[src/rtl/dm_arbiter_pkg.sv]
// Shared widths, instruction field offsets and FSM encoding for the data-memory arbiter.
package dm_arbiter_pkg;

  localparam int DATA_WIDTH    = 16;
  localparam int DM_ADDR_WIDTH = 8;
  localparam int INST_WIDTH    = 32;

  localparam int RADDR0_LSB = 0;
  localparam int RADDR1_LSB = 8;
  localparam int WADDR_LSB  = 16;

  typedef enum logic {
    ST_INIT = 1'b0,
    ST_RUN  = 1'b1
  } state_e;

endpackage

[src/rtl/dm_arbiter_if.sv]
// Requester-side bundle of the data-memory arbiter: writeback, host load, operand fetch and read return.
interface dm_arbiter_if #(
  parameter int AW = 8,
  parameter int DW = 32
);
  logic          wb_valid;
  logic [AW-1:0] wb_addr;
  logic [DW-1:0] wb_data;

  logic          ld_valid;
  logic          ld_ready;
  logic [AW-1:0] ld_addr;
  logic [DW-1:0] ld_data;

  logic          cmp_valid;
  logic          cmp_ready;
  logic [AW-1:0] cmp_raddr0;
  logic [AW-1:0] cmp_raddr1;

  logic          rd_valid;
  logic [DW-1:0] rd_data0;
  logic [DW-1:0] rd_data1;

  modport slave (
    input  wb_valid, wb_addr, wb_data,
    input  ld_valid, ld_addr, ld_data,
    input  cmp_valid, cmp_raddr0, cmp_raddr1,
    output ld_ready, cmp_ready,
    output rd_valid, rd_data0, rd_data1
  );

  modport master (
    output wb_valid, wb_addr, wb_data,
    output ld_valid, ld_addr, ld_data,
    output cmp_valid, cmp_raddr0, cmp_raddr1,
    input  ld_ready, cmp_ready,
    input  rd_valid, rd_data0, rd_data1
  );

endinterface

[src/rtl/dm_rd_pipe.sv]
// Fixed two-stage read-return valid pipeline; with DM_FWD_EN it also carries the
// per-lane collision flags and the colliding write data alongside the valid bit.
module dm_rd_pipe #(
  parameter int DW = 32
) (
  input  logic          clk,
  input  logic          rst,
  input  logic          i_rd_issue,
  input  logic [1:0]    i_fwd_hit,
  input  logic [DW-1:0] i_fwd_data,
  output logic          o_rd_valid,
  output logic [1:0]    o_fwd_hit,
  output logic [DW-1:0] o_fwd_data
);

  logic [1:0] r_vld;

  always_ff @(posedge clk) begin
    if (rst) r_vld <= '0;
    else     r_vld <= {r_vld[0], i_rd_issue};
  end

  assign o_rd_valid = r_vld[1];

`ifdef DM_FWD_EN
  logic [1:0]    r_hit_s1, r_hit_s2;
  logic [DW-1:0] r_data_s1, r_data_s2;

  always_ff @(posedge clk) begin
    if (rst) begin
      r_hit_s1  <= '0;
      r_hit_s2  <= '0;
      r_data_s1 <= '0;
      r_data_s2 <= '0;
    end else begin
      r_hit_s1  <= i_fwd_hit;
      r_hit_s2  <= r_hit_s1;
      r_data_s1 <= i_fwd_data;
      r_data_s2 <= r_data_s1;
    end
  end

  assign o_fwd_hit  = r_hit_s2;
  assign o_fwd_data = r_data_s2;
`else
  logic w_unused_fwd;
  assign w_unused_fwd = ^{i_fwd_hit, i_fwd_data};
  assign o_fwd_hit    = '0;
  assign o_fwd_data   = '0;
`endif

endmodule

[src/rtl/dm_arbiter.sv]
// Sole driver of one PE's data memory: zero-fill after reset, then merges writeback,
// host load and operand fetch into one issue slot. Optional DM_FWD_EN forwards instead of stalling.
module dm_arbiter
  import dm_arbiter_pkg::*;
#(
  parameter int AW = DM_ADDR_WIDTH,
  parameter int DW = 2 * DATA_WIDTH,
  parameter int IW = INST_WIDTH
) (
  input  logic          clk,
  input  logic          rst,
  dm_arbiter_if.slave   req,
  output logic          o_dm_inst_v,
  output logic [IW-1:0] o_dm_inst,
  output logic          o_dm_wren,
  output logic          o_dm_rden,
  output logic [DW-1:0] o_dm_wdata,
  input  logic [DW-1:0] i_dm_rdata0,
  input  logic [DW-1:0] i_dm_rdata1,
  output logic          o_init_done,
  output logic [15:0]   o_stall_cnt
);

  localparam logic [AW-1:0] SWEEP_LAST = '1;

  state_e        r_state, w_state_nxt;
  logic [AW-1:0] r_sweep, w_sweep_nxt;
  logic [DW-1:0] r_wdata;
  logic [15:0]   r_stall;

  logic          w_init, w_run;
  logic          w_wr_wb, w_wr_ld, w_wren, w_rden;
  logic [AW-1:0] w_waddr;
  logic [DW-1:0] w_wdata;
  logic [1:0]    w_hit;
  logic          w_rd_valid;
  logic [1:0]    w_fwd_hit;
  logic [DW-1:0] w_fwd_data;

  // NOTE: registers use <= so every flop samples the pre-edge value of its neighbours.
  always_ff @(posedge clk) begin
    if (rst) begin
      r_state <= ST_INIT;
      r_sweep <= '0;
    end else begin
      r_state <= w_state_nxt;
      r_sweep <= w_sweep_nxt;
    end
  end

  // NOTE: every output of this block gets a default first, so no path can infer a latch.
  always_comb begin
    w_state_nxt = r_state;
    w_sweep_nxt = r_sweep;
    w_init      = 1'b0;
    w_run       = 1'b0;
    case (r_state)
      ST_INIT: begin
        w_init      = !rst;
        w_sweep_nxt = r_sweep + AW'(1);
        if (r_sweep == SWEEP_LAST) w_state_nxt = ST_RUN;
      end
      ST_RUN:  w_run = !rst;
      default: ;
    endcase
  end

  // Write slot: zero-fill in INIT, then writeback has priority over host load.
  assign w_wr_wb = w_run && req.wb_valid;
  assign w_wr_ld = w_run && !req.wb_valid && req.ld_valid;
  assign w_wren  = w_init || w_wr_wb || w_wr_ld;

  always_comb begin
    w_waddr = '0;
    w_wdata = '0;
    if (w_init) begin
      w_waddr = r_sweep;
    end else if (w_wr_wb) begin
      w_waddr = req.wb_addr;
      w_wdata = req.wb_data;
    end else if (w_wr_ld) begin
      w_waddr = req.ld_addr;
      w_wdata = req.ld_data;
    end
  end

  // The memory is read-first, so a read colliding with a same-cycle write would see stale data.
  assign w_hit[0] = w_wren && (req.cmp_raddr0 == w_waddr);
  assign w_hit[1] = w_wren && (req.cmp_raddr1 == w_waddr);

  assign req.ld_ready = w_run && !req.wb_valid;
`ifdef DM_FWD_EN
  assign req.cmp_ready = w_run;
`else
  assign req.cmp_ready = w_run && !(|w_hit);
`endif
  assign w_rden = req.cmp_valid && req.cmp_ready;

  assign o_dm_wren   = w_wren;
  assign o_dm_rden   = w_rden;
  assign o_dm_inst_v = w_wren || w_rden;

  always_comb begin
    o_dm_inst = '0;
    if (w_rden) begin
      o_dm_inst[RADDR0_LSB +: AW] = req.cmp_raddr0;
      o_dm_inst[RADDR1_LSB +: AW] = req.cmp_raddr1;
    end
    if (w_wren) o_dm_inst[WADDR_LSB +: AW] = w_waddr;
  end

  always_ff @(posedge clk) begin
    if (rst) r_wdata <= '0;
    else     r_wdata <= w_wdata;
  end
  assign o_dm_wdata = r_wdata;

  always_ff @(posedge clk) begin
    if (rst)
      r_stall <= '0;
    else if (w_run && req.cmp_valid && !req.cmp_ready && (r_stall != 16'hFFFF))
      r_stall <= r_stall + 16'd1;
  end
  assign o_stall_cnt = r_stall;
  assign o_init_done = (r_state == ST_RUN);

  dm_rd_pipe #(.DW(DW)) u_rd_pipe (
    .clk        (clk),
    .rst        (rst),
    .i_rd_issue (w_rden),
    .i_fwd_hit  (w_hit & {2{w_rden}}),
    .i_fwd_data (w_wdata),
    .o_rd_valid (w_rd_valid),
    .o_fwd_hit  (w_fwd_hit),
    .o_fwd_data (w_fwd_data)
  );

  assign req.rd_valid = w_rd_valid;
  assign req.rd_data0 = !w_rd_valid ? '0 : (w_fwd_hit[0] ? w_fwd_data : i_dm_rdata0);
  assign req.rd_data1 = !w_rd_valid ? '0 : (w_fwd_hit[1] ? w_fwd_data : i_dm_rdata1);

endmodule

[src/flat_wrapper.sv]
// flat-port wrapper written by rule: the top's interface ports become plain ports
module dm_arbiter_flat import dm_arbiter_pkg::*;
#(
  parameter int AW = DM_ADDR_WIDTH,
  parameter int DW = 2 * DATA_WIDTH,
  parameter int IW = INST_WIDTH
)
  (clk, rst, o_dm_inst_v, o_dm_inst, o_dm_wren, o_dm_rden, o_dm_wdata, i_dm_rdata0, i_dm_rdata1, o_init_done, o_stall_cnt, req_wb_valid, req_wb_addr, req_wb_data, req_ld_valid, req_ld_addr, req_ld_data, req_cmp_valid, req_cmp_raddr0, req_cmp_raddr1, req_ld_ready, req_cmp_ready, req_rd_valid, req_rd_data0, req_rd_data1);
  dm_arbiter_if #(.AW(AW), .DW(DW)) req_i ();
  input  logic clk;
  input  logic rst;
  output logic o_dm_inst_v;
  output logic [IW-1:0] o_dm_inst;
  output logic o_dm_wren;
  output logic o_dm_rden;
  output logic [DW-1:0] o_dm_wdata;
  input  logic [DW-1:0] i_dm_rdata0;
  input  logic [DW-1:0] i_dm_rdata1;
  output logic o_init_done;
  output logic [15:0] o_stall_cnt;
  input wire logic [$bits(req_i.wb_valid)-1:0] req_wb_valid;
  input wire logic [$bits(req_i.wb_addr)-1:0] req_wb_addr;
  input wire logic [$bits(req_i.wb_data)-1:0] req_wb_data;
  input wire logic [$bits(req_i.ld_valid)-1:0] req_ld_valid;
  input wire logic [$bits(req_i.ld_addr)-1:0] req_ld_addr;
  input wire logic [$bits(req_i.ld_data)-1:0] req_ld_data;
  input wire logic [$bits(req_i.cmp_valid)-1:0] req_cmp_valid;
  input wire logic [$bits(req_i.cmp_raddr0)-1:0] req_cmp_raddr0;
  input wire logic [$bits(req_i.cmp_raddr1)-1:0] req_cmp_raddr1;
  output wire logic [$bits(req_i.ld_ready)-1:0] req_ld_ready;
  output wire logic [$bits(req_i.cmp_ready)-1:0] req_cmp_ready;
  output wire logic [$bits(req_i.rd_valid)-1:0] req_rd_valid;
  output wire logic [$bits(req_i.rd_data0)-1:0] req_rd_data0;
  output wire logic [$bits(req_i.rd_data1)-1:0] req_rd_data1;
  assign req_i.wb_valid = req_wb_valid;
  assign req_i.wb_addr = req_wb_addr;
  assign req_i.wb_data = req_wb_data;
  assign req_i.ld_valid = req_ld_valid;
  assign req_i.ld_addr = req_ld_addr;
  assign req_i.ld_data = req_ld_data;
  assign req_i.cmp_valid = req_cmp_valid;
  assign req_i.cmp_raddr0 = req_cmp_raddr0;
  assign req_i.cmp_raddr1 = req_cmp_raddr1;
  assign req_ld_ready = req_i.ld_ready;
  assign req_cmp_ready = req_i.cmp_ready;
  assign req_rd_valid = req_i.rd_valid;
  assign req_rd_data0 = req_i.rd_data0;
  assign req_rd_data1 = req_i.rd_data1;
  dm_arbiter #(.AW(AW), .DW(DW), .IW(IW)) u_core (.clk(clk), .rst(rst), .req(req_i), .o_dm_inst_v(o_dm_inst_v), .o_dm_inst(o_dm_inst), .o_dm_wren(o_dm_wren), .o_dm_rden(o_dm_rden), .o_dm_wdata(o_dm_wdata), .i_dm_rdata0(i_dm_rdata0), .i_dm_rdata1(i_dm_rdata1), .o_init_done(o_init_done), .o_stall_cnt(o_stall_cnt));
endmodule
[config.mk]
export PLATFORM = asap7
export DESIGN_NAME = dm_arbiter_flat
export DESIGN_NICKNAME = d
export VERILOG_FILES = /design/src/rtl/dm_arbiter_pkg.sv /design/src/rtl/dm_arbiter_if.sv /design/src/rtl/dm_rd_pipe.sv /design/src/rtl/dm_arbiter.sv /design/src/flat_wrapper.sv
export SDC_FILE = /design/constraint.sdc
export NUM_CORES = 1
export LEC_CHECK = 0
export ABC_AREA = 1
export BUFFER_PORTS_ARGS = -buffer_cell BUFx2_ASAP7_75t_R
export CORE_MARGIN = 1
export CORE_UTILIZATION = 49
export CORNER = TC
export CTS_CLUSTER_SIZE = 16
export DETAILED_ROUTE_END_ITERATION = 12
export PLACE_DENSITY = 0.89
export SYNTH_ARGS = -nofsm -noshare
export SYNTH_HDL_FRONTEND = slang
export SYNTH_SLANG_ARGS = --single-unit
[constraint.sdc]
# times in ps, capacitances in fF
create_clock -name clk -period 790 [get_ports clk]
set_input_delay 118.5 -clock clk [delete_from_list [all_inputs] [get_ports clk]]
set_output_delay 118.5 -clock clk [all_outputs]
set_load 1 [all_outputs]
[asap7_excerpts/config.mk]
# Some lines of asap7/config.mk
# A value set with ?= is a default, which the design's own settings replace.
export DONT_USE_CELLS          = *x1p*_ASAP7* *xp*_ASAP7*
export DONT_USE_CELLS          += SDF* ICG*
export IO_PLACER_H             ?= M4
export IO_PLACER_V             ?= M5
export MIN_ROUTING_LAYER       ?= M2
export MIN_CLK_ROUTING_LAYER   ?= M4
export MAX_ROUTING_LAYER       ?= M7
[asap7_excerpts/tech.lef]
# Some lines of asap7/lef/asap7_tech_1x_201209.lef
LAYER M1
  TYPE ROUTING ;
  DIRECTION VERTICAL ;
  PITCH 0.036 ;
  WIDTH 0.018 ;
END M1
LAYER M2
  TYPE ROUTING ;
  DIRECTION HORIZONTAL ;
  WIDTH 0.018 ;
  PITCH 0.045 0.036 ;
END M2
LAYER M3
  TYPE ROUTING ;
  DIRECTION VERTICAL ;
  PITCH 0.036 ;
  WIDTH 0.018 ;
END M3
LAYER M4
  TYPE ROUTING ;
  DIRECTION HORIZONTAL ;
  PITCH 0.048 ;
  WIDTH 0.024 ;
END M4
LAYER M5
  TYPE ROUTING ;
  DIRECTION VERTICAL ;
  PITCH 0.048 ;
  WIDTH 0.024 ;
END M5
LAYER M6
  TYPE ROUTING ;
  DIRECTION HORIZONTAL ;
  PITCH 0.064 ;
  WIDTH 0.032 ;
END M6
LAYER M7
  TYPE ROUTING ;
  DIRECTION VERTICAL ;
  PITCH 0.064 ;
  WIDTH 0.032 ;
  TYPE ROUTING ;
  DIRECTION VERTICAL ;
END M7
# Some lines of asap7/lef/asap7sc7p5t_28_R_1x_220121a.lef
SITE asap7sc7p5t
  CLASS CORE ;
  SIZE 0.054 BY 0.270 ;
END asap7sc7p5t
[asap7_excerpts/setRC.tcl]
# Some lines of asap7/setRC.tcl
# Resistance in kohm and capacitance in fF, per um of wire. Final timing uses extracted values instead.
set_layer_rc -layer M2 -resistance 4.62311E-02 -capacitance 1.84542E-01
set_layer_rc -layer M3 -resistance 3.63251E-02 -capacitance 1.53955E-01
set_layer_rc -layer M4 -resistance 2.03083E-02 -capacitance 1.89434E-01
set_layer_rc -layer M5 -resistance 1.93005E-02 -capacitance 1.71593E-01
set_layer_rc -layer M6 -resistance 1.18619E-02 -capacitance 1.76146E-01
set_layer_rc -layer M7 -resistance 1.25311E-02 -capacitance 1.47030E-01
set_wire_rc -signal -resistance 3.23151E-02 -capacitance 1.73323E-01
set_wire_rc -clock -resistance 5.13971E-02 -capacitance 1.44549E-01
[asap7_excerpts/cells.lib]
/* Excerpt of the cell library that the flow read, with its values unchanged. Cells: for some kinds
   of gate, the type with the most total area after synthesis of the first run. It also covers part
   of the worst setup path after synthesis of the first run. Delay tables are given for some arcs of
   that path, cut to the rows and columns near its slews and loads. The other tables are samples,
   cut to their first index points. Units and nominal conditions, the same in each file, are given
   once. Other cells, attributes and tables are omitted. */
/* asap7/lib/NLDM/asap7sc7p5t_AO_RVT_TT_nldm_211120.lib.gz */
library (asap7sc7p5t_AO_RVT_TT_nldm_211120) {
  delay_model : table_lookup;
  capacitive_load_unit (1,ff);
  leakage_power_unit : "1pW";
  time_unit : "1ps";
  voltage_unit : "1V";
  nom_temperature : 25;
  nom_voltage : 0.7;
  operating_conditions (PVT_0P7V_25C) {
    process : 1;
    temperature : 25;
    voltage : 0.7;
  }
  lu_table_template (delay_template_7x7_x1) {
    variable_1 : input_net_transition;
    variable_2 : total_output_net_capacitance;
  }
  cell (AOI21x1_ASAP7_75t_R) {
    area : 0.11664;
    pin (Y) {
      direction : output;
      function : "(!A1 * !B) + (!A2 * !B)";
      timing () {
        related_pin : "A1";
        timing_sense : negative_unate;
        timing_type : combinational;
        cell_fall (delay_template_7x7_x1) {
          index_1 ("10, 20, 40");
          index_2 ("2.88, 5.76");
          values ( \
            "15.8575, 24.0835", \
            "19.2206, 27.3657", \
            "25.0564, 34.2292" \
          );
        }
      }
    }
    pin (A1) {
      direction : input;
      capacitance : 1.11252;
    }
    pin (A2) {
      direction : input;
      capacitance : 0.963289;
    }
    pin (B) {
      direction : input;
      capacitance : 1.13437;
    }
  }
}
/* asap7/lib/NLDM/asap7sc7p5t_INVBUF_RVT_TT_nldm_220122.lib.gz */
library (asap7sc7p5t_INVBUF_RVT_TT_nldm_211120) {
  lu_table_template (delay_template_7x7_x1) {
    variable_1 : input_net_transition;
    variable_2 : total_output_net_capacitance;
  }
  cell (BUFx2_ASAP7_75t_R) {
    area : 0.0729;
    pin (Y) {
      direction : output;
      function : "A";
      timing () {
        related_pin : "A";
        timing_sense : positive_unate;
        timing_type : combinational;
        cell_rise (delay_template_7x7_x1) {
          index_1 ("5, 10, 20, 40, 80");
          index_2 ("5.76, 11.52, 23.04");
          values ( \
            "26.5415, 38.1179, 60.9729", \
            "28.3809, 39.8884, 62.7182", \
            "31.5351, 43.0399, 65.9169", \
            "37.1229, 48.6769, 71.4952", \
            "44.615, 56.2311, 79.1033" \
          );
        }
      }
    }
    pin (A) {
      direction : input;
      capacitance : 0.534279;
    }
  }
}
/* asap7/lib/NLDM/asap7sc7p5t_OA_RVT_TT_nldm_211120.lib.gz */
library (asap7sc7p5t_OA_RVT_TT_nldm_211120) {
  cell (OAI21x1_ASAP7_75t_R) {
    area : 0.11664;
    leakage_power () {
      value : 140.085;
    }
    pin (Y) {
      direction : output;
      function : "(!A1 * !A2) + (!B)";
    }
    pin (A1) {
      direction : input;
      capacitance : 1.1124;
    }
    pin (A2) {
      direction : input;
      capacitance : 0.952497;
    }
    pin (B) {
      direction : input;
      capacitance : 1.25069;
    }
  }
}
/* asap7/lib/NLDM/asap7sc7p5t_SEQ_RVT_TT_nldm_220123.lib */
library (asap7sc7p5t_SEQ_RVT_TT_nldm_220123) {
  power_lut_template (passive_power_template_7x1) {
    variable_1 : input_transition_time;
  }
  cell (DFFHQNx1_ASAP7_75t_R) {
    area : 0.2916;
    leakage_power () {
      value : 229.737;
    }
    pin (QN) {
      direction : output;
      function : "IQN";
    }
    pin (CLK) {
      direction : input;
      capacitance : 0.474736;
      internal_power () {
        when : "(!D * !QN)";
        fall_power (passive_power_template_7x1) {
          index_1 ("5, 10, 20");
          values ( \
            "0.573837, 0.570405, 0.564506" \
          );
        }
      }
    }
    pin (D) {
      direction : input;
      capacitance : 0.558822;
    }
    ff (IQN,IQNN) {
      clocked_on : "CLK";
      next_state : "!D";
    }
  }
}
/* asap7/lib/NLDM/asap7sc7p5t_SIMPLE_RVT_TT_nldm_211120.lib.gz */
library (asap7sc7p5t_SIMPLE_RVT_TT_nldm_211120) {
  lu_table_template (delay_template_7x7_x1) {
    variable_1 : input_net_transition;
    variable_2 : total_output_net_capacitance;
  }
  power_lut_template (power_template_7x7_x1) {
    variable_1 : input_transition_time;
    variable_2 : total_output_net_capacitance;
  }
  cell (AND2x2_ASAP7_75t_R) {
    area : 0.08748;
    leakage_power () {
      value : 149.786;
    }
    pin (Y) {
      direction : output;
      function : "(A * B)";
      internal_power () {
        related_pin : "B";
        rise_power (power_template_7x7_x1) {
          index_1 ("5, 10, 20");
          index_2 ("1.44, 2.88, 5.76");
          values ( \
            "0.175097, 0.183024, 0.191141", \
            "0.171715, 0.179555, 0.187858", \
            "0.165623, 0.170173, 0.177414" \
          );
        }
      }
    }
    pin (A) {
      direction : input;
      capacitance : 0.483326;
    }
    pin (B) {
      direction : input;
      capacitance : 0.526322;
    }
  }
  cell (AND3x1_ASAP7_75t_R) {
    area : 0.08748;
    pin (Y) {
      direction : output;
      function : "(A * B * C)";
      timing () {
        related_pin : "A";
        timing_sense : positive_unate;
        timing_type : combinational;
        cell_rise (delay_template_7x7_x1) {
          index_1 ("20, 40");
          index_2 ("0.72, 1.44");
          values ( \
            "26.0651, 29.7847", \
            "30.938, 34.7693" \
          );
        }
      }
    }
    pin (A) {
      direction : input;
      capacitance : 0.589755;
    }
    pin (B) {
      direction : input;
      capacitance : 0.553015;
    }
    pin (C) {
      direction : input;
      capacitance : 0.55229;
    }
  }
  cell (NAND2x1_ASAP7_75t_R) {
    area : 0.08748;
    pin (Y) {
      direction : output;
      function : "(!A) + (!B)";
      timing () {
        related_pin : "A";
        timing_sense : negative_unate;
        timing_type : combinational;
        cell_rise (delay_template_7x7_x1) {
          index_1 ("5, 10, 20");
          index_2 ("0.72, 1.44");
          values ( \
            "10.3771, 13.3413", \
            "12.0925, 15.154", \
            "15.7507, 18.7545" \
          );
        }
      }
      timing () {
        related_pin : "B";
        timing_sense : negative_unate;
        timing_type : combinational;
        cell_rise (delay_template_7x7_x1) {
          index_1 ("5, 10, 20");
          index_2 ("0.72, 1.44, 2.88");
          values ( \
            "8.419, 11.4826, 17.3441", \
            "10.162, 13.1686, 19.0423", \
            "13.3084, 16.7799, 22.6515" \
          );
        }
        cell_fall (delay_template_7x7_x1) {
          index_1 ("20, 40");
          index_2 ("0.72, 1.44");
          values ( \
            "10.2158, 13.1088", \
            "12.9037, 16.8992" \
          );
        }
      }
    }
    pin (A) {
      direction : input;
      capacitance : 0.990183;
    }
    pin (B) {
      direction : input;
      capacitance : 0.990331;
    }
  }
  cell (NOR2x1_ASAP7_75t_R) {
    area : 0.08748;
    pin (Y) {
      direction : output;
      function : "(!A * !B)";
      timing () {
        related_pin : "A";
        timing_sense : negative_unate;
        timing_type : combinational;
        cell_fall (delay_template_7x7_x1) {
          index_1 ("5, 10, 20");
          index_2 ("0.72, 1.44, 2.88");
          values ( \
            "8.83461, 11.2902, 16.0554", \
            "10.4794, 12.9493, 17.715", \
            "13.661, 16.4268, 21.2972" \
          );
        }
      }
    }
    pin (A) {
      direction : input;
      capacitance : 1.00136;
    }
    pin (B) {
      direction : input;
      capacitance : 1.01718;
    }
  }
}
# After elaboration in Yosys (flattened, before gate mapping)
# Cells that the tools add are included.
[word_totals]
register_bits = 59
input_bits = 165
out_inout_bits = 151
[classes]
n_addsub = 2
eq_ne = 4
n_mux = 13
reduce_logical = 19
[op_table]
columns = ["operator", "count"]
rows = [
  ["32-bit 2-to-1 mux", 4],
  ["8-bit 2-to-1 mux", 4],
  ["16-bit by 1-bit adder with 16-bit output, second input constant", 1],
  ["8-bit equality test", 2],
  ["16-bit 2-to-1 mux", 1],
  ["16-bit != test, second input constant", 1],
  ["1-bit logical AND", 10],
  ["8-bit by 1-bit adder with 8-bit output, second input constant", 1],
  ["8-bit equality test, second input constant", 1],
  ["1-bit logical NOT", 4],
  ["1-bit 2-to-1 mux", 4],
  ["2-bit OR reduction", 2],
  ["1-bit logical OR", 3],
]

# Depth between registers and ports, before layout
# Gate-level depths: netlist of the first run.
[depth]
word_depth = 15
ltp_mapped = 16

# Hierarchy
# From an unflattened synthesis of the first run, not the netlist that was laid out.
[unflattened]
hier_cells = 760
hier_area_um2 = 84.287
[by_module_without_submodules]
columns = ["mod", "n_inst", "cells_per_inst", "area_per_inst_um2"]
rows = [
  ["dm_arbiter", 1, 719, 80.788],
  ["dm_rd_pipe", 1, 41, 3.499],
]

# Worst setup path before layout of the first run
# No wires, ideal clock.
[synth_path]
path_type = "input to output"
start = "input port req_ld_valid"
end = "output port o_dm_inst[10]"
t_arrival_ps = 413.3
slack_ps = 258.2
stages = 12
cell_sequence = "BUFx2 > BUFx2 > NAND3x1 > NAND3x1 > NAND2x1 > NAND2x1 > NOR2x1 > NAND2x1 > AOI21x1 > NOR2x1 > BUFx3 > AND3x1"
[synth_via]
elab_chain_len = 11
[synth_rtl]
columns = ["element", "line_no", "rtl"]
rows = [
  ["start, declared", "flat_wrapper.sv:24", "input wire logic [$bits(req_i.ld_valid)-1:0] req_ld_valid;"],
  ["1-bit logical AND (*)", "dm_arbiter.sv:70", "assign w_wr_ld = w_run && !req.wb_valid && req.ld_valid;"],
  ["8-bit 2-to-1 mux", "dm_arbiter.sv:81", "end else if (w_wr_ld) begin"],
  ["8-bit 2-to-1 mux", "dm_arbiter.sv:78", "end else if (w_wr_wb) begin"],
  ["8-bit 2-to-1 mux", "dm_arbiter.sv:76", "if (w_init) begin"],
  ["8-bit equality test, on equally long branches", "dm_arbiter.sv:88, dm_arbiter.sv:89", ""],
  ["1-bit logical AND, on equally long branches", "dm_arbiter.sv:88, dm_arbiter.sv:89", ""],
  ["2-bit OR reduction (*)", "dm_arbiter.sv:95", "assign req.cmp_ready = w_run && !(|w_hit);"],
  ["1-bit logical NOT (*)", "dm_arbiter.sv:95", ""],
  ["1-bit logical AND (*)", "dm_arbiter.sv:95", ""],
  ["via req_cmp_ready", "flat_wrapper.sv:31", "output wire logic [$bits(req_i.cmp_ready)-1:0] req_cmp_ready;"],
  ["1-bit logical AND (*)", "dm_arbiter.sv:97", "assign w_rden = req.cmp_valid && req.cmp_ready;"],
  ["16-bit 2-to-1 mux (*)", "dm_arbiter.sv:105", "if (w_rden) begin"],
  ["end, declared", "flat_wrapper.sv:13", "output logic [IW-1:0] o_dm_inst;"],
]
# The timed path passes the listed nets; every way through them passes the cells marked *.

# Worst setup path in the final report of the first run
[layout_path]
start = "register u_core.r_state, in the netlist u_core.o_init_done"
end = "output port o_dm_inst[2]"
[layout_via]
elab_chain_len = 13
[layout_rtl]
columns = ["element", "line_no", "rtl"]
rows = [
  ["start, declared", "dm_arbiter.sv:26", "state_e r_state, w_state_nxt;"],
  ["start signal, assigned", "dm_arbiter.sv:46", "r_state <= w_state_nxt;"],
  ["1-bit 2-to-1 mux", "dm_arbiter.sv:57", "case (r_state)"],
  ["1-bit logical AND (2 in a row)", "dm_arbiter.sv:70", ""],
  ["8-bit 2-to-1 mux", "dm_arbiter.sv:81", ""],
  ["8-bit 2-to-1 mux", "dm_arbiter.sv:78", ""],
  ["8-bit 2-to-1 mux", "dm_arbiter.sv:76", ""],
  ["8-bit equality test, on equally long branches", "dm_arbiter.sv:88, dm_arbiter.sv:89", ""],
  ["1-bit logical AND, on equally long branches", "dm_arbiter.sv:88, dm_arbiter.sv:89", ""],
  ["2-bit OR reduction", "dm_arbiter.sv:95", ""],
  ["1-bit logical NOT", "dm_arbiter.sv:95", ""],
  ["1-bit logical AND (*)", "dm_arbiter.sv:95", ""],
  ["1-bit logical AND (*)", "dm_arbiter.sv:97", ""],
  ["16-bit 2-to-1 mux (*)", "dm_arbiter.sv:105", ""],
]
# Every way passes the cells marked *; elsewhere a longest branch is shown, timed or not.

# Cells and area after synthesis of the first run, for the excerpt's cell types
[synth_cells_by_type]
columns = ["lib_cell", "count", "area_um2"]
rows = [
  ["DFFHQNx1", 59, 17.204],
  ["AND2x2", 68, 5.949],
  ["OAI21x1", 35, 4.082],
  ["NAND2x1", 46, 4.024],
  ["AOI21x1", 25, 2.916],
  ["BUFx2", 32, 2.333],
  ["AND3x1", 26, 2.274],
  ["NOR2x1", 20, 1.750],
  ["types not in the excerpt (25)", 215, 21.637],
  ["total", 526, 62.169],
]

# Slew, load and delay along the worst setup path after synthesis of the first run
# No wires, ideal clock.
[synth_launch]
path_type = "input to output"
input_arrival_ps = 118.5
[synth_path_arcs]
columns = ["lib_cell", "arc", "edge_in_out", "input_slew_ps", "load_fF", "cell_delay_ps"]
rows = [
  ["BUFx2", "A -> Y", "rise -> rise", 0.0, 12.55, 38.4],
  ["BUFx2", "A -> Y", "rise -> rise", 58.3, 6.50, 42.0],
  ["NAND3x1", "B -> Y", "rise -> fall", 33.0, 3.37, 22.5],
  ["NAND3x1", "B -> Y", "fall -> rise", 28.7, 0.99, 21.5],
  ["NAND2x1", "B -> Y", "rise -> fall", 21.8, 0.99, 11.6],
  ["NAND2x1", "B -> Y", "fall -> rise", 13.2, 0.96, 12.2],
  ["NOR2x1", "A -> Y", "rise -> fall", 16.2, 0.95, 13.3],
  ["NAND2x1", "A -> Y", "fall -> rise", 13.6, 1.10, 15.0],
  ["AOI21x1", "A1 -> Y", "rise -> fall", 17.4, 3.05, 18.8],
  ["NOR2x1", "B -> Y", "fall -> rise", 25.4, 5.93, 35.3],
  ["BUFx3", "A -> Y", "rise -> rise", 56.1, 6.18, 35.8],
  ["AND3x1", "A -> Y", "rise -> rise", 23.3, 1.00, 28.3],
]
[synth_capture]
t_arrival_ps = 413.3
required_time_ps = 671.5
slack_ps = 258.2

==> flow_summary.yaml, run 1 <==
floorplan:
  core_um2: 124.3
  die_w_um: 13.26
  dieArea_um2: 175.9
  start_util_pct: 50.00
  rows: 41
  io_pins: 316
  fp.dieH_um: 13.26
finish:
  syn_to_final_growth_pct: 39.45
  drive_above_1_share_pct: 53.48
  seq_area_um2: 17.20
  nFillCells: 597
  multi_input_area_um2: 37.25
  diodes: 0
  num-nets-final: 979
  fin_cells: 901
clock_network:
  htreeDepth: 3
  clock_path_buffers: 2
  clock_sinks: 59
  worstSkewPairLatency_ps: 63
  ctsHoldBuffers: 0
  cts_root_buf: "BUFx4"
  cts-resized-gates: 0
  cts_setup_buffers: 0
  numCtsBuffers: 9
  clkTransAtPathRegs_ps: 22
  cts_tree: "built"
place:
  dp_hpwl_mm: 1.587
  portBuffers: 307
  gp_congestion: 0.5925
  placed_cells: 885
grt:
  track_usage_pct: 12.66
  grt_pass1_vias: 5569
  grt_max_degree: 66
  grt_pass1_wl_mm: 2.855
  globalRouteOverflowTotal: 0
drt:
  vias: 5823
  dr.pass1.iters: 4
  wl_m2_um: 569
  drt_iter0_drc: 96
  via_per_inst: 6.463
  m3WireLength_um: 913
  route.m4.wl_um: 252
  ant_nets: 0
  wl_per_cell_um: 2.062
  routed_wl_mm: 1.858
  drc_errors: 0
setup_path:
  crit_required_ps: 672
  crit_path_end_kind: "output port"
  r2r_cells: 13
  arrival_ps: 575
  critPathMaxFanout: 34
  max_stage_delay_ps: 109
  path_cells: "NOR3x2 > BUFx3 > NAND3x1 > NAND3x1 > NAND2x1 > NAND2x1 > NOR2x1 > NAND2x1 > AOI21x1 > NOR2x1 > AND3x1 > BUFx2"
  cp_common_cell: "NAND2x1"
  start_kind: "flop"
  critPathSlowestCell: "DFFHQNx1"
  worstSetupPathType: "reg -> out"
sta:
  clock_skew_ps: 4.030
  tns_ps: 0
  fmax_ghz: 1.443
  min_period_over_period_pct: 87.72
  setup_viol: 0
  drv_slew: 0
  worstMarginPinSlew_ps: 203.3
  layout_min_cycle_time_ps: 693.0
  rsz0062_at_grt: "no"
  final_hold_viol_count: 0
  relSlewSlack_pct: 36.48
min_path:
  holdPathStages: 1
  hold_path.class: "reg -> reg"
yosys:
  avgSynthCellArea_um2: 0.1182
  yosys_warnings: 1
  synth-main-ff-cell: "DFFHQNx1"
  syn_inst: 526
  synth_cell_types: 33
  synth_seq_cells: 59
  synth-seq-area-share_pct: 27.67
  async_flop_share_pct: 0
  synth_area_um2: 62.17
pwr:
  p_leak_uw: 0.08810
  cellPowerDensity_nw_per_um2: 2552
  vdd_ir_drop_max_uv: 1721
flow_run:
  drv_cap: 0
status:
  outcome: "complete, no violations"
==> area by class of cell <==
cell class,instances,share of cell area (%)
clock buffer,13,2.809
sequential,59,19.85
tap,82,2.758
tie,8,0.4036
multi-input combinational,335,42.97
clock inverter,3,0.3700
inverter,92,4.827
timing repair buffer,309,26.02
==> power by group <==
| group | switching (µW) | internal (µW) | total, µW |
|---|---|---|---|
| combinational | 13.6 | 14.4 | 28.1 |
| clock | 38.8 | 65.8 | 105 |
| sequential | 0.363 | 88.2 | 88.6 |
==> cells in the final DEF (no fill, tap or decap), drive strengths merged, types with 25 or more instances in the layout <==
cell type,count
AND3,26
NAND2,63
OAI21,35
INV,95
AO32,32
DFFHQN,59
AND2,68
BUF,322
AOI21,25
==> sequential cells by signal (all words and copies together) (netlist names) <==
signal and cells:
u_core.o_init_done 1, u_core.o_dm_wdata 32, u_core.o_stall_cnt 16, u_core.u_rd_pipe.r_vld 2, u_core.r_sweep 8
==> through the flow <==
step                      setup WS (ps)  cell area (µm²)  power (µW)  hold slack [ps]  util (%)
after detailed placement          117.2            83.94       120.3            50.03     67.51
after CTS                         97.60            86.69       221.8            47.51     69.72
after floorplan                   258.2            62.48       104.8            48.49         -
after global placement            130.3            83.94       119.7            50.27     67.51
final                             97.00            86.69       221.2            47.31     69.72
after global routing              74.29            86.69       226.5            49.70     69.72
==> synthesized netlist by cell type, types with 6 or more instances <==
library cell / number / area, µm²
BUFx2: 32 / 2.333
XOR2x2: 11 / 1.764
NAND3x1: 20 / 3.208
AOI21x1: 25 / 2.916
AND4x1: 6 / 0.6124
NOR3x1: 7 / 1.123
AND2x2: 68 / 5.949
NOR2x1: 20 / 1.750
NAND2x1: 46 / 4.024
DFFHQNx1: 59 / 17.20
OAI21x1: 35 / 4.082
AO32x1: 32 / 3.732
NAND2x2: 17 / 2.479
AND3x1: 26 / 2.274
INVx1: 87 / 3.805
AO21x1: 6 / 0.5249
==> worst max-delay path, delay by kind of cell, from the launching register on <==
kind / cells / cell delay, ps
AND/OR/NAND/NOR: 9 / 298
flip-flops: 1 / 109
buffers and inverters: 2 / 79
AO/OA/AOI/OAI: 1 / 18
==> logic make-up after synthesis <==
logic type | Yosys count | synth area share [%]
AND/OR/NAND/NOR | 219 | 37.27
buffers and inverters | 131 | 12.34
AO/OA/AOI/OAI | 101 | 18.76
flip-flops | 59 | 27.67
XOR/XNOR | 15 | 3.893
other | 1 | 0.07036
==> metal layers <==
metal / up-vias / GRT usage, % / part of all wire (%)
M7: - / 0 / 0
M6: 0 / 0 / 0
M5: 0 / 5.082 / 6.6
M4: 166 / 5.689 / 14
M3: 536 / 27.28 / 49
M2: 2869 / 23.73 / 31
M1: 2252 / - / -
==> final timing paths <==
check	slack, ps	startpoint	endpoint
worst max-delay path	97	u_core.o_init_done	o_dm_inst[2]
worst min register to register	47	u_core.u_rd_pipe.r_vld[0]	u_core.u_rd_pipe.r_vld[1]
worst max register to register	215	u_core.o_init_done	u_core.o_stall_cnt[2]
worst min-delay path	47	u_core.u_rd_pipe.r_vld[0]	u_core.u_rd_pipe.r_vld[1]
(Power assumes the default switching activity.)
==> run 2: changes to the inputs <==
--- a/config.mk
+++ b/config.mk
@@ -6,8 +6,7 @@
 export NUM_CORES = 1
 export LEC_CHECK = 0
 export ABC_AREA = 1
-export BUFFER_PORTS_ARGS = -buffer_cell BUFx2_ASAP7_75t_R
-export CORE_MARGIN = 1
+export BUFFER_PORTS_ARGS = -buffer_cell BUFx4_ASAP7_75t_R
 export CORE_UTILIZATION = 49
 export CORNER = TC
 export CTS_CLUSTER_SIZE = 16
==> run 2 against run 1 <==
  * Critical path depth decreased by 1
  * Die area unchanged
  * Count of clock-buffer cells in the layout is 1 higher
  * Critical path type unchanged
==> flow_summary.yaml, run 2 (synthesized netlist as in run 1, its figures left out) <==
finish:
  num-nets-final: 978
  nFillCells: 618
  final_util_pct: 77.30
  syn_to_final_growth_pct: 54.60
  final_common_cell: "BUFx4"
  final_cell_mix: "BUFx4 (316), INVx1 (86), AND2x2 (68), DFFHQNx1 (59), NAND2x1 (46)"
  seq_area_um2: 17.20
  diodes: 0
  fin_cells: 900
  largest_reg_flops: 32
  multi_input_area_um2: 37.25
  drive_above_1_share_pct: 53.42
min_path:
  hp-start: "u_core.u_rd_pipe.r_vld[0]"
  min_to: "u_core.u_rd_pipe.r_vld[1]"
  hold_path.class: "reg -> reg"
  holdPathStages: 1
clock_network:
  cts_setup_buffers: 0
  clkTransAtPathRegs_ps: 22
  cts-resized-gates: 0
  clock_path_buffers: 2
  clock_sinks: 59
  htreeDepth: 3
  cts_tree: "built"
  worstSkewPairLatency_ps: 62
  numCtsBuffers: 9
  cts_root_buf: "BUFx4"
  ctsHoldBuffers: 0
sta:
  final_hold_viol_count: 0
  relSlewSlack_pct: 36.35
  fmax_ghz: 1.451
  min_period_over_period_pct: 87.24
  layout_min_cycle_time_ps: 689.2
  tns_ps: 0
  worst_hold_slack_ps: 49.08
  setup_viol: 0
  worstMarginPinSlew_ps: 203.7
  drv_slew: 0
  clock_skew_ps: 3.701
  rsz0062_at_grt: "no"
floorplan:
  die_w_um: 13.26
  dieArea_um2: 175.9
  fp.dieH_um: 13.26
  start_util_pct: 50.00
  core_um2: 124.3
  rows: 41
  io_pins: 316
pwr:
  switching_power_uw: 52.33
  p_int_uw: 195.5
  seqPwrFrac_pct: 35.7
  pwr-share-clk_pct: 49.6
  p_leak_uw: 0.1112
  combPwrFrac_pct: 14.6
  total_power_uw: 247.9
  swShare_pct: 21.10
  cellPowerDensity_nw_per_um2: 2580
  vdd_ir_drop_max_uv: 1829
place:
  placed_cells: 884
  dp_hpwl_mm: 1.684
  portBuffers: 307
  gp_congestion: 0.5835
drt:
  wl_per_cell_um: 2.204
  dr.pass1.iters: 4
  route.m4.wl_um: 277
  vias: 5857
  drt_iter0_drc: 111
  via_per_inst: 6.508
  ant_nets: 0
  routed_wl_mm: 1.984
  m3WireLength_um: 971
  drc_errors: 0
  wl_m2_um: 611
setup_path:
  crit_path_end_kind: "output port"
  r2r_start: "u_core.o_init_done"
  r2r_cells: 12
  reg2reg_slack_ps: 221
  worstSetupPathType: "reg -> out"
  start_kind: "flop"
  arrival_ps: 571
  r2r_end: "u_core.o_stall_cnt[2]"
  critPathMaxFanout: 40
  crit_required_ps: 672
flow_run:
  drv_cap: 0
grt:
  globalRouteOverflowTotal: 0
  grt_pass1_wl_mm: 2.986
  grt_pass1_vias: 5640
  grt_max_degree: 66
  track_usage_pct: 13.41
status:
  outcome: "complete, no violations"
run 2: cell types whose count changed in the layout (fill, tap and decap cells not counted), sizes merged:
| cell | previous run | this run |
|---|---|---|
| INV | 95 | 94 |
run 2: power groups by stage:
stage	clock network (µW)	logic, µW	registers (µW)
finish	123	36.3	88.6
global route	126	37.5	88.6
CTS	123	36.2	88.6
detailed placement	0	36.1	92.4
global placement	0	35.7	92.4
floorplan	0	12.5	92.3
run 2: worst max-delay path by stage:
stage	from	endpoint	slack, ps	depth (start not counted)
2_1_floorplan	req_ld_valid	o_dm_inst[10]	258	12
3_3_place_gp	rst	o_dm_inst[14]	125	13
3_5_place_dp	rst	o_dm_inst[1]	114	13
4_1_cts	u_core.o_init_done	o_dm_inst[1]	97	11
5_1_grt	u_core.o_init_done	o_dm_inst[5]	77	11
6_report	u_core.o_init_done	o_dm_inst[4]	101	11
run 2: final cells by class:
cell class,count,area share [%]
Clock buffer,14,3.231
Clock inverter,2,0.2124
Inverter,92,4.354
Multi-Input combinational cell,335,38.76
Sequential cell,59,17.90
Tap cell,82,2.488
Tie cell,8,0.3641
Timing Repair Buffer,308,32.69
run 2: per-layer routing:
| layer | track usage, % | vias up |
|---|---|---|
| M1 | - | 2251 |
| M2 | 25.26 | 2897 |
| M3 | 28.51 | 541 |
| M4 | 6.746 | 166 |
| M5 | 4.988 | 2 |
| M6 | 0 | 0 |
| M7 | 0 | - |
run 2: through the flow:
stage	setup slack (ps)	cell area, µm²
after floorplan	258.2	62.48
after global placement	125.4	92.80
after detailed placement	114.2	92.80
after CTS	97.19	96.11
after global routing	77.36	96.11
final	100.8	96.11
run 2: critical path, stage by stage (launching register included):
cell and delay, ps:
DFFHQNx1 115, NOR3x2 98, AOI21x1 46, NAND2x2 18
XOR2x1 28, NAND2x1 13, NOR2x1 12, NAND2x1 13
AOI21x1 18, NOR2x1 66, AND3x1 45, BUFx4 25
==> run 3: changes to the inputs <==
--- a/config.mk
+++ b/config.mk
@@ -9,9 +9,11 @@
 export BUFFER_PORTS_ARGS = -buffer_cell BUFx4_ASAP7_75t_R
 export CORE_UTILIZATION = 49
 export CORNER = TC
+export CTS_BUF_LIST = BUFx4_ASAP7_75t_R BUFx8_ASAP7_75t_R
 export CTS_CLUSTER_SIZE = 16
 export DETAILED_ROUTE_END_ITERATION = 12
 export PLACE_DENSITY = 0.89
+export SKIP_LAST_GASP = 1
 export SYNTH_ARGS = -nofsm -noshare
 export SYNTH_HDL_FRONTEND = slang
 export SYNTH_SLANG_ARGS = --single-unit
==> run 3 against run 2 <==
  * Clock power is 48% lower
  * First-iteration DRC count is 17% higher
  * Clock skew hardly changed
  * Non-clock buffer count stayed put
  * Cell count stayed put
  * Core utilization is 1.4 points lower
  * Worst hold slack hardly changed
  * Combinational power hardly changed
  * Largest power group is now sequential cells
==> flow_summary.yaml, run 3 (synthesized netlist as in run 1, its figures left out) <==
pwr:
  cellPowerDensity_nw_per_um2: 1995
  vdd_ir_drop_max_uv: 1277
  total_power_uw: 188.2
  p_leak_uw: 0.1082
sta:
  min_period_over_period_pct: 87.36
  worstMarginPinSlew_ps: 202.9
  final_hold_viol_count: 0
  layout_min_cycle_time_ps: 690.1
  tns_ps: 0
  fmax_ghz: 1.449
  layout_setup_ws_ps: 99.88
  drv_slew: 0
  rsz0062_at_grt: "no"
  setup_viol: 0
  clock_skew_ps: 3.684
  relSlewSlack_pct: 36.60
clock_network:
  cts_tree: "built"
  worstSkewPairLatency_ps: 62
  clock_sinks: 59
  cts-resized-gates: 0
  ctsHoldBuffers: 0
  htreeDepth: 3
  cts_setup_buffers: 0
  clkTransAtPathRegs_ps: 23
  cts_root_buf: "BUFx4"
  numCtsBuffers: 9
  clock_path_buffers: 2
grt:
  grt_pass1_wl_mm: 2.962
  globalRouteOverflowTotal: 0
  track_usage_pct: 13.33
  grt_max_degree: 66
  grt_pass1_vias: 5623
setup_path:
  crit_path_start: "u_core.o_init_done"
  path_cells: "NOR3x2 > AOI21x1 > NAND2x2 > XOR2x1 > NAND2x1 > NOR2x1 > NAND2x1 > AOI21x1 > NOR2x1 > AND3x1 > BUFx4"
  crit_required_ps: 672
  cp-endpoint: "o_dm_inst[4]"
  max_stage_delay_ps: 116
  critPathSlowestCell: "DFFHQNx1"
  arrival_ps: 572
  start_kind: "flop"
  worstSetupPathType: "reg -> out"
  r2r_end: "u_core.o_stall_cnt[3]"
  r2r_start: "u_core.o_init_done"
  reg2reg_slack_ps: 218
  crit_path_end_kind: "output port"
  critPathMaxFanout: 40
  r2r_cells: 12
floorplan:
  die_w_um: 13.26
  start_util_pct: 50.00
  core_um2: 124.3
  fp.dieH_um: 13.26
  dieArea_um2: 175.9
  io_pins: 316
  rows: 41
drt:
  wl_per_cell_um: 2.173
  vias: 5801
  drt_iter0_drc: 130
  via_per_inst: 6.446
  ant_nets: 0
  dr.pass1.iters: 4
  drc_errors: 0
  routed_wl_mm: 1.956
place:
  gp_congestion: 0.5835
  pre_cts_ws_ps: 114.2
  portBuffers: 307
  dp_hpwl_mm: 1.684
finish:
  diodes: 0
  multi_input_area_um2: 37.25
  seq_area_um2: 17.20
  drive_above_1_share_pct: 53.42
  final_util_pct: 75.89
  num-nets-final: 978
  syn_to_final_growth_pct: 51.78
  final_cell_mix: "BUFx4 (316), INVx1 (86), AND2x2 (68), DFFHQNx1 (59), NAND2x1 (46)"
  nFillCells: 638
  final_common_cell: "BUFx4"
  largest_reg_flops: 32
min_path:
  hold_path.class: "reg -> reg"
flow_run:
  drv_cap: 0
status:
  outcome: "complete, no violations"
==> run 3: metal layers <==
layer	track usage [%]	wire length, µm	vias up
M7	0	0	-
M6	0	0	0
M5	5.105	124	0
M4	6.881	281	163
M3	28.13	956	531
M2	25.04	593	2856
M1	-	-	2251
==> run 3: layout make-up <==
cell class | count | share of cell area [%]
Clock buffer | 9 | 0.9734
Multi-Input combinational cell | 335 | 39.48
Tie cell | 8 | 0.3708
Tap cell | 82 | 2.534
Clock inverter | 7 | 0.6799
Timing Repair Buffer | 308 | 33.30
Sequential cell | 59 | 18.23
Inverter | 92 | 4.434
==> run 3: how the worst min path moves through the flow <==
stage	startpoint	slack (ps)	end	cells past startpoint
after floorplan	u_core.u_rd_pipe.r_vld[0]	48	u_core.u_rd_pipe.r_vld[1]	1
after CTS	u_core.u_rd_pipe.r_vld[0]	49	u_core.u_rd_pipe.r_vld[1]	1
after global routing	u_core.u_rd_pipe.r_vld[0]	51	u_core.u_rd_pipe.r_vld[1]	1
after detailed placement	u_core.u_rd_pipe.r_vld[0]	49	u_core.u_rd_pipe.r_vld[1]	1
after global placement	u_core.u_rd_pipe.r_vld[0]	50	u_core.u_rd_pipe.r_vld[1]	1
final	u_core.u_rd_pipe.r_vld[0]	49	u_core.u_rd_pipe.r_vld[1]	1
==> run 3: where the power goes <==
part	total (µW)	switching [µW]	internal, µW
combinational	36.2	13.5	22.6
clock	63.5	38.5	25.0
sequential	88.6	0.364	88.2
total	188	52.3	136
==> run 3: metrics by stage <==
step	cells	area, µm²	hold slack [ps]
after floorplan	533	62.48	48.49
after global placement	884	92.80	49.86
after detailed placement	884	92.80	49.15
after CTS	900	94.36	49.03
after global routing	900	94.36	51.18
final	900	94.36	49.12
==> run 3: critical path, delay by kind of cell, from the launching register on <==
kind	cells	cell delay [ps]
AO/OA/AOI/OAI	2	64
XOR/XNOR	1	28
buffers and inverters	1	25
flip-flops	1	116
AND/OR/NAND/NOR	7	265
